## config.mk

```make
export PLATFORM = ihp-sg13g2
export DESIGN_NAME = uart_loader
export DESIGN_NICKNAME = d
export VERILOG_FILES = /design/src/rtl/uart_loader_pkg.sv /design/src/rtl/uart_word_assembler.sv /design/src/rtl/uart_loader.sv
export SDC_FILE = /design/constraint.sdc
export NUM_CORES = 1
export LEC_CHECK = 0
export BUFFER_PORTS_ARGS = -buffer_cell sg13g2_buf_2
export CAP_MARGIN = 10
export CELL_PAD_IN_SITES_DETAIL_PLACEMENT = 1
export CELL_PAD_IN_SITES_GLOBAL_PLACEMENT = 1
export CORE_AREA = 25 25 166 127
export DETAILED_ROUTE_END_ITERATION = 8
export DIE_AREA = 0 0 191 152
export PLACE_DENSITY_LB_ADDON = 0.1
export SETUP_SLACK_MARGIN = 0.05
export SLEW_MARGIN = 20
export SYNTH_ARGS = -nofsm -noshare
export SYNTH_HDL_FRONTEND = slang
export SYNTH_SLANG_ARGS = --single-unit
```

## constraint.sdc

```tcl
create_clock -name CLK_100MHZ -period 1.3 [get_ports CLK_100MHZ]
set_input_delay 0.13 -clock CLK_100MHZ [delete_from_list [all_inputs] [get_ports CLK_100MHZ]]
set_output_delay 0.13 -clock CLK_100MHZ [all_outputs]
set_load 0.1 [all_outputs]
```

## src/rtl/uart_loader_pkg.sv

```systemverilog
// Shared constants and state encoding for the UART program loader.
package uart_loader_pkg;

  typedef enum logic [2:0] {
    IDLE    = 3'd0,
    RECV    = 3'd1,
    WRITE   = 3'd2,
    SEND    = 3'd3,
    WAIT_TX = 3'd4,
    DONE    = 3'd5
  } state_t;

  localparam logic [7:0]  CMD_LOAD  = 8'h01;
  localparam logic [7:0]  ACK       = 8'h06;
  localparam logic [7:0]  NAK       = 8'h15;
  localparam logic [31:0] HALT_WORD = 32'hFFFF_FFFF;

endpackage

```

## src/rtl/uart_word_assembler.sv

```systemverilog
// Shifts received bytes MSB-first into a word; word_valid pulses the cycle
// after the byte that completes the word.
module uart_word_assembler #(
  parameter int unsigned NBITS     = 8,
  parameter int unsigned WORD_BITS = 32
) (
  input  logic                 clk,
  input  logic                 reset,
  input  logic                 clear,
  input  logic                 shift_en,
  input  logic [NBITS-1:0]     data,
  output logic [WORD_BITS-1:0] word,
  output logic [1:0]           count,
  output logic                 word_valid
);

  always_ff @(posedge clk or posedge reset) begin
    if (reset) begin
      word       <= '0;
      count      <= '0;
      word_valid <= 1'b0;
    end else begin
      word_valid <= 1'b0;
      if (clear) begin
        count <= '0;
      end else if (shift_en) begin
        word       <= {word[WORD_BITS-NBITS-1:0], data};
        count      <= count + 2'd1;
        word_valid <= (count == 2'd3);
      end
    end
  end

endmodule

```

## src/rtl/uart_loader.sv

```systemverilog
// UART program loader: assembles words, writes instruction memory, replies ACK/NAK.
// Optional inter-byte timeout enabled by defining UART_LOADER_TIMEOUT_EN.
module uart_loader
  import uart_loader_pkg::*;
#(
  parameter int unsigned NBITS          = 8,
  parameter int unsigned WORD_BITS      = 32,
  parameter int unsigned ADDR_BITS      = 10,
  parameter int unsigned TIMEOUT_CYCLES = 30000000
) (
  input  logic                 CLK_100MHZ,
  input  logic                 reset,
  input  logic                 rx_done_tick,
  input  logic [NBITS-1:0]     rx_data,
  input  logic                 tx_done_tick,
  output logic                 tx_start,
  output logic [NBITS-1:0]     tx_data,
  output logic                 mem_we,
  output logic [ADDR_BITS-1:0] mem_addr,
  output logic [WORD_BITS-1:0] mem_wdata,
  output logic                 busy,
  output logic                 load_done,
  output logic                 overflow
);

  localparam logic [ADDR_BITS-1:0] LAST_ADDR = '1;

  if (WORD_BITS != 4 * NBITS || TIMEOUT_CYCLES == 0) begin : g_bad_cfg
    $error("uart_loader: WORD_BITS must be 4*NBITS and TIMEOUT_CYCLES nonzero");
  end

  state_t     state;
  logic       sent_ack;
  logic [1:0] byte_count;
  logic       start_load;
  logic       shift_en;
  logic       timeout;

  assign start_load = rx_done_tick && (rx_data == NBITS'(CMD_LOAD)) &&
                      (state == IDLE || state == DONE);
  assign shift_en   = rx_done_tick && (state == RECV);

  uart_word_assembler #(
    .NBITS     (NBITS),
    .WORD_BITS (WORD_BITS)
  ) u_assembler (
    .clk        (CLK_100MHZ),
    .reset      (reset),
    .clear      (start_load),
    .shift_en   (shift_en),
    .data       (rx_data),
    .word       (mem_wdata),
    .count      (byte_count),
    .word_valid (mem_we)
  );

`ifdef UART_LOADER_TIMEOUT_EN
  localparam int unsigned TW = $clog2(TIMEOUT_CYCLES + 1);
  logic [TW-1:0] idle_cnt;

  // Counts RECV cycles since the last received byte.
  always_ff @(posedge CLK_100MHZ or posedge reset) begin
    if (reset) begin
      idle_cnt <= '0;
    end else if (state != RECV || rx_done_tick) begin
      idle_cnt <= '0;
    end else if (!timeout) begin
      idle_cnt <= idle_cnt + TW'(1);
    end
  end

  assign timeout = (state == RECV) && !rx_done_tick &&
                   (idle_cnt == TW'(TIMEOUT_CYCLES - 1));
`else
  assign timeout = 1'b0;
`endif

  always_ff @(posedge CLK_100MHZ or posedge reset) begin
    if (reset) begin
      state     <= IDLE;
      mem_addr  <= '0;
      tx_start  <= 1'b0;
      tx_data   <= '0;
      busy      <= 1'b0;
      load_done <= 1'b0;
      overflow  <= 1'b0;
      sent_ack  <= 1'b0;
    end else begin
      tx_start <= 1'b0;
      case (state)
        IDLE, DONE: begin
          if (start_load) begin
            state     <= RECV;
            mem_addr  <= '0;
            overflow  <= 1'b0;
            busy      <= 1'b1;
            load_done <= 1'b0;
          end
        end
        RECV: begin
          if (shift_en && byte_count == 2'd3) begin
            state <= WRITE;
          end else if (timeout) begin
            state    <= SEND;
            tx_start <= 1'b1;
            tx_data  <= NBITS'(NAK);
            sent_ack <= 1'b0;
          end
        end
        // mem_we is high this cycle; decide how the load continues.
        WRITE: begin
          if (mem_wdata == WORD_BITS'(HALT_WORD)) begin
            state    <= SEND;
            tx_start <= 1'b1;
            tx_data  <= NBITS'(ACK);
            sent_ack <= 1'b1;
          end else if (mem_addr == LAST_ADDR) begin
            state    <= SEND;
            tx_start <= 1'b1;
            tx_data  <= NBITS'(NAK);
            sent_ack <= 1'b0;
            overflow <= 1'b1;
          end else begin
            state    <= RECV;
            mem_addr <= mem_addr + ADDR_BITS'(1);
          end
        end
        SEND: begin
          state <= WAIT_TX;
        end
        WAIT_TX: begin
          if (tx_done_tick) begin
            state     <= sent_ack ? DONE : IDLE;
            busy      <= 1'b0;
            load_done <= sent_ack;
          end
        end
        default: begin
          state <= IDLE;
          busy  <= 1'b0;
        end
      endcase
    end
  end

endmodule

```

======== Word-level counts from Yosys, hierarchy flattened ========
Index checks and enable logic that the tools add are counted.
W data, S select, Z words.
operators by class
  add/sub/neg operators ................... 2
  equal/unequal tests ..................... 15
  mux-type cells .......................... 31
  bitwise logic cells ..................... 2
  reductions and logical operators ........ 19
operator list
  cell                     number
  $eq A32 B32 Y1 const B   1
  $mux W10                 3
  $pmux W10 S2             1
  $mux W8                  2
  $pmux W3 S5              1
  $mux W1                  13
  $mux W3                  4
  $add A10 B1 Y10 const B  1
  $eq A10 B10 Y1 const B   1
  $ne A2 B2 Y1 const B     5
  $reduce_and A3 Y1        3
  $eq A8 B1 Y1 const B     1
  $mux W2                  4
  $reduce_and A4 Y1        2
  $reduce_bool A2 Y1       4
  $eq A3 B2 Y1 const B     2
  $eq A3 B3 Y1 const B     2
  $logic_and A1 B1 Y1      4
  $pmux W1 S2              2
  $reduce_and A2 Y1        2
  $eq A3 B1 Y1 const B     1
  $logic_not A3 Y1         1
  $pmux W1 S3              1
  $reduce_or A3 Y1         1
  other kinds (6)          7
word-level totals
  register bits after elaboration ......... 61
  output and inout bits ................... 55

======== Depth between registers and ports, before layout ========
Gate-level depths: netlist of the first run.
  depth after elaboration ................. 5
  depth in mapped cells ................... 7
  mapped depth without buffers ............ 5

======== Hierarchy ========
From an unflattened synthesis of the first run, not the netlist that was laid out.
unflattened totals
  cells, all modules ...................... 236
  area, all modules ....................... 4,931.5 um^2
by module, submodules not included
  module               instances  cells each  area an instance (um^2)  seq. area each (um^2)
  uart_word_assembler  1          81          2,558.3                  1,714.6
  uart_loader          1          155         2,373.2                  979.8

======== Worst setup path after synthesis of the first run ========
Ideal clock, no wire load.
  path type ............................... flip-flop to flip-flop
  start point ............................. register mem_addr[3]
  end point ............................... register mem_addr[6]
  library setup time ...................... 0.127 ns
  data arrival time ....................... 1.375 ns
  required time ........................... 1.173 ns
  slack ................................... -0.202 ns
  cell stages (with the launch flop) ...... 6
  path buffers ............................ 0
  cell sequence ........................... dfrbpq_1 -> and4_1 -> and4_2 -> nand4_1 -> and4_1 -> nor3_2
on the way
  word-level cells in the longest chain between the ends .. 4
  elaborated cells on any way between the ends .. 7
  classes of those cells .................. add/sub: 1; eq/ne: 2; mux: 3; reduce/logical: 1
RTL lines
  element                   RTL line            RTL
  start: declaration        uart_loader.sv:19   output logic [ADDR_BITS-1:0] mem_addr,
  start signal: assignment  uart_loader.sv:125  mem_addr <= mem_addr + ADDR_BITS'(1);
  $add A10 B1 Y10           uart_loader.sv:125
  $mux W10                  uart_loader.sv:117  end else if (mem_addr == LAST_ADDR) begin
  $mux W10                  uart_loader.sv:112  if (mem_wdata == WORD_BITS'(HALT_WORD)) begin
  $pmux W10 S2              uart_loader.sv:90   case (state)
Parallel ways exist; a longest one is shown, timed or not. The select of a mux whose other input is x is not followed.
A chain may end at the register's enable or synchronous reset.

======== Worst setup path in the final report of the first run ========
  start point ............................. register u_assembler.word[10]
  end point ............................... register mem_addr[5]
on the way
  word-level cells in the longest chain between the ends .. 3
RTL lines
  element                             RTL line                   RTL
  start: declaration                  uart_word_assembler.sv:12  output logic [WORD_BITS-1:0] word,
  start signal: assignment            uart_word_assembler.sv:27  word <= {word[WORD_BITS-NBITS-1:0], data};
  $eq A32 B32 Y1                      uart_loader.sv:112
  $ne A2 B2 Y1 (no source line)       -
  $reduce_and A4 Y1 (no source line)  -
No other way between the ends.

==> metrics, run 1 <==
status=finished, final reports clean; initial antenna violation count=0; leakage power total=488.0 nW; Metal2 wire length=5.638 mm; total congestion overflow=0; Starting Density=34.76%; largest net degree at the start of global routing=9; Area contributors post-synth=dfrbpq_1, mux2_1, nand4_1, a21oi_1, o21ai_1; Total GRT Usage=5.227%; Placer Congestion=0.5217; nets=368; RSZ-0062 raised after global routing=true; Avg Cell Area, Syn=20.03 sq um; fill count=~940; Reg2Reg Depth=8; Yosys top cell area share=a little under three fifths; leading area contributor after synthesis=dfrbpq_1; # H-tree levels=3; Post-Syn Area=0.004788 sq mm; # Taps=0; IO Count=67; CP max stage cell=dfrbpq_2; clk_skew=a little under 5 ps; post-route antenna net violation count=0; Seq. cell area=between 0.002 and 0.003 sq mm; max_cap viols=0; Seq/Total Area, Yosys=56.27%; IO Port Bufs=just over 60; multi-input logic area=0.001916 sq mm; drt initial violations=112; worst-skew pair later-pin latency=180 ps; WP buf/inv=3; Fmax=830.7 MHz; fin crit share=92.60%; Yosys reg bits=55; CTS root buf=buf_8; critical path class=register to register; YS warnings=1; family with the most delay on the worst path=simple AND/OR/NAND/NOR gates; Crit path depth=8; via count=2175; max-fanout violation count=0; hold buffers post-CTS=0; Die H=roughly 150 um; Worst Tran Pin Value=roughly 240 ps; CP endpoint kind=register; number of global-route vias before repair=2338; Initial DRT Pass Iterations=5; Final Hold Vio Count=0; CTS sink cnt=55; Slew HR=between 90 and 100%; CTS tree=built; Crit path arrival time=1260 ps; Min-Delay Path Depth=2; Remaining DRCs=0; Routed WL per cell=32.01 um; vias per cell=between 6 and 7; Critical Path Source Type=register; crit path time final=1204 ps; FP Rows=26; Clock transition at path regs=30 ps; Synth top cells by count=dfrbpq_1, mux2_1, nand4_1; Distinct cells, synth=31; Tot Pwr=between 0.007 and 0.008 W; final wirelength=11.46 mm; Metal4 routed WL=roughly 110 um; worst vdd ir=20.31 mV; die footprint=0.02903 sq mm; clock buffer depth=2; final setup TNS=0 ps; core area=0.01377 sq mm; routed wl Metal3=5.706 mm; CTS Buf Count=9; most frequent cell after synthesis=dfrbpq_1; Worst EP required=1360 ps; post-synthesis cell count=239; crit path cell chain=nand4_1 -> nor4_2 -> nand3_1 -> buf_4 -> buf_1 -> buf_1 -> nand4_1 -> mux2_1; share of layout cells above drive strength 1=a little under two fifths; Die X=191 um; post-DP HPWL=approximately 9.0 mm; hold crit path type=primary input to register; worst-path maximum fanout=7; slowest stage delay, CP=approximately 210 ps; Main synth FF type=dfrbpq_1; Finish-stage setup viols=0; area grow syn2layout=25.96%; cell area power density=1282 mW/mm^2; Antenna diodes=0; Slew Viols, Final=0; first-pass GRT wire length=approximately 17 mm
[per-stage QoR]
step	hold slack, ps	area, sq um	utilization (%)	cells	worst slack (ps)
4_1_cts	145.0	5882	42.70	344	59.63
6_report	155.9	6031	43.78	358	96.19
5_1_grt	136.6	6031	43.78	358	28.06
3_3_place_gp	280.3	5632	40.89	331	81.97
3_5_place_dp	290.0	5632	40.89	331	37.50
2_1_floorplan	261.3	4892	-	242	14.84
[layer usage]
metal | share of wire, % | GRT usage (%) | vias to the layer above
Metal1 | - | - | 1137
Metal5 | 0 | 0 | -
Metal3 | 50 | 9.640 | 34
Metal4 | 0.99 | 0 | 0
Metal2 | 49 | 11.40 | 1004
[timing repair]
item / in CTS / in global routing
gates resized for setup: 1 / 9
pin swaps: 2 / 10
endpoints found under the setup margin: 1 / 19
gates cloned: 0 / 0
setup buffers: 0 / 15
[sequential cells by signal (all words and copies together) (netlist names)]
| register | flops |
|---|---|
| load_done | 1 |
| mem_addr | 10 |
| busy | 1 |
| u_assembler.count | 2 |
| tx_data | 3 |
| u_assembler.word | 32 |
| state | 3 |
| overflow | 1 |
| tx_start | 1 |
| u_assembler.word_valid | 1 |
[kinds of logic (layout without fill, tap and decap cells)]
family,after synthesis,count (layout),synth area share (%)
mux,36,36,13.64
compound gates,31,31,6.290
simple gates,86,86,18.15
buf+inv,26,142,4.282
xor+xnor,4,4,1.213
flops,55,55,56.27
other cells,1,4,0.1516
[power by group]
group	internal, W	switching (W)	total (W)
combinational	0.000754	0.00245	0.00320
clock	0.000538	0.000410	0.000949
sequential	0.00321	0.000374	0.00359
[path summary, 6_finish.rpt]
path | startpoint | to | slack (ps)
max | u_assembler.word[10] | mem_addr[5] | 100
min | rx_data[3] | u_assembler.word[3] | 160
max reg2reg | u_assembler.word[10] | mem_addr[5] | 100
min reg2reg | overflow | overflow | 300
max in group asynchronous | reset | u_assembler.word[29] | 630
min in group asynchronous | reset | state[0] | 210
[final cells by class]
| cell class | instances | share of cell area [%] |
|---|---|---|
| clock buffer | 12 | 3.881 |
| timing repair buffer | 119 | 16.97 |
| tie | 4 | 0.4813 |
| inverter | 10 | 0.9627 |
| multi-input combinational | 157 | 31.77 |
| sequential | 55 | 45.85 |
| clock inverter | 1 | 0.09025 |
[layout by cell type, fill, tap and decap left out, drive strengths merged, types with 3 or more instances in the layout]
| cell type | instances |
|---|---|
| inv | 11 |
| nor3 | 8 |
| dfrbpq | 55 |
| nand4 | 19 |
| mux2 | 36 |
| or2 | 6 |
| a21oi | 14 |
| nor2b | 6 |
| tielo | 4 |
| nand3 | 9 |
| nor4 | 4 |
| and4 | 6 |
| o21ai | 12 |
| nand2 | 9 |
| nor2 | 10 |
| and2 | 5 |
| xnor2 | 3 |
| buf | 131 |
Power figures use the tool's default switching activity.
==> run 2: changes to the inputs <==
- clock period: 1.3 -> 1.35 ns (I/O delays scaled with it)
==> run 2 against run 1 <==
First-iteration DRC count grew 5.4%. Non-clock buffer count is 21 lower. Total power decreased by 4.7%. Final cell count down 5.3%.
==> metrics, run 2 (synthesis gave the netlist of run 1 again) <==
Worst Tran Pin Value=284.3 ps; crit path cell chain=nand4_1 -> nor4_2 -> nand3_1 -> buf_4 -> buf_4 -> and4_1 -> nor3_1; hold buffers post-CTS=0; Finish-stage setup viols=0; first-pass GRT wire length=16.74 mm; Starting Density=34.76%; share of total power in sequential cells=47.5%; final setup TNS=0 ps; Die H=152 um; end of the worst register-to-register path=mem_addr[8]; RSZ-0062 raised after global routing=true; max_cap viols=0; Total GRT Usage=5.187%; critical path class=register to register; Critical Path Source Type=register; Initial DRT Pass Iterations=4; hold path endpoint=u_assembler.word[0]; Min-Delay Path Depth=2; setup slack on the worst flop-to-flop path=around 170 ps; Placer Congestion=0.5227; CTS tree=built; hold crit path type=primary input to register; Antenna diodes=0; status=finished, final reports clean; Die X=191 um; Setup WS pre-CTS=63.42 ps; IO Port Bufs=62; Tot Pwr=approximately 0.0074 W; crit path time final=1184 ps; Clock transition at path regs=30 ps; CTS sink cnt=55; # H-tree levels=3; post-route antenna net violation count=0; Reg with most FFs=u_assembler.word; final worst slack=approximately 170 ps; fill count=between 900 and 1000; family with the most delay on the worst path=simple AND/OR/NAND/NOR gates; IO Count=67; worst-path maximum fanout=8; most common cell after layout, fill and taps aside=buf_2; drt initial violations=118; Final Hold Vio Count=0; area grow syn2layout=22.47%; max reg flops=32; number of global-route vias before repair=2321; worst hold start=rx_data[0]; routed wl Metal3=5.608 mm; post-DP HPWL=8.818 mm; Remaining DRCs=0; Slew Viols, Final=0; nets=347; CTS root buf=buf_8; share of layout cells above drive strength 1=38.64%; Net Sw Power=0.003079 W; clk_skew=4.524 ps; largest net degree at the start of global routing=9; Routed WL per cell=32.43 um; Sw Ratio=a little over two fifths; RR Startpoint=u_assembler.word[13]; Metal2 wire length=~5.4 mm; # Taps=0; logic gate share of total power=39.7%; Worst EP required=1390 ps; core area=about 0.014 sq mm; Metal4 routed WL=~34 um; die footprint=a little under 0.03 sq mm; most frequent cells in the layout=buf_2, dfrbpq_2, mux2_1, buf_1, nand4_1; WP buf/inv=2; biggest regs=u_assembler.word (32), mem_addr (10); CP endpoint kind=register; clock power share=12.8%; clock buffer depth=2; max-fanout violation count=0; Reg2Reg Depth=7; fin crit share=87.71%; Pint=0.004289 W; cell area power density=1257 mW/mm^2; Fmax=844.5 MHz; FP Rows=26; CTS Buf Count=9; Crit path arrival time=1220 ps; Most Frequent Cell on Critical Path=buf_4; Slew HR=88.66%; worst vdd ir=13.67 mV; initial antenna violation count=0; slowest stage delay, CP=220 ps; CP max stage cell=dfrbpq_2; leakage power total=498.7 nW; vias per cell=6.162; via count=2089; final wirelength=10.99 mm; worst-skew pair later-pin latency=180 ps; total congestion overflow=0
run 2: cell count changes in the layout (fill, tap and decap cells not counted), sizes merged:
cell,before,now
buf,131,112
run 2: final cells by class:
cell class                 count  area [sq um]  share of cell area [%]
timing repair buffer          98         870.9                   14.85
clock buffer                  14         248.6                   4.239
inverter                      10         56.25                  0.9592
clock inverter                 1         5.443                 0.09282
sequential                    55          2762                   47.09
multi-input combinational    157          1892                   32.27
tie                            4         29.03                  0.4950
run 2: worst max-delay path by stage:
stage | start | to | slack [ps] | depth (start not counted)
detailed placement | u_assembler.word[0] | mem_addr[8] | 60 | 7
CTS | u_assembler.word[4] | mem_addr[8] | 80 | 7
global placement | u_assembler.word[0] | mem_addr[8] | 80 | 7
finish | u_assembler.word[13] | mem_addr[8] | 170 | 7
global route | u_assembler.word[4] | mem_addr[8] | 30 | 7
floorplan | u_assembler.word[24] | mem_addr[1] | 40 | 7
run 2: metrics by stage:
step / hold WS (ps) / instance area, sq um / utilization [%] / instances
6_report: 162.9 / 5864 / 42.57 / 339
5_1_grt: 141.7 / 5864 / 42.57 / 339
4_1_cts: 150.1 / 5815 / 42.22 / 337
3_5_place_dp: 281.0 / 5559 / 40.36 / 322
3_3_place_gp: 273.7 / 5559 / 40.36 / 322
2_1_floorplan: 266.3 / 4879 / - / 242
run 2: power by group through the flow:
| stage | Clock, W | Combinational, W | Sequential (W) |
|---|---|---|---|
| floorplan | 0 | 0.000532 | 0.00525 |
| global placement | 0 | 0.00295 | 0.00354 |
| detailed placement | 0 | 0.00296 | 0.00354 |
| CTS | 0.000967 | 0.00296 | 0.00352 |
| global route | 0.00103 | 0.00305 | 0.00360 |
| finish | 0.000941 | 0.00293 | 0.00350 |
run 2: repair_timing:
action / in CTS / in global routing
pin swaps: 1 / 5
endpoints found under the setup margin: 2 / 13
gates resized for setup: 1 / 4
setup buffers: 0 / 2
hold endpoints to repair: 0 / 0
run 2: per-layer routing:
metal   up-vias  part of all wire (%)  GRT usage (%)
Metal5        -                     0              0
Metal4        0                  0.31              0
Metal3       12                    51          9.378
Metal2      979                    49          11.55
Metal1     1098                     -              -
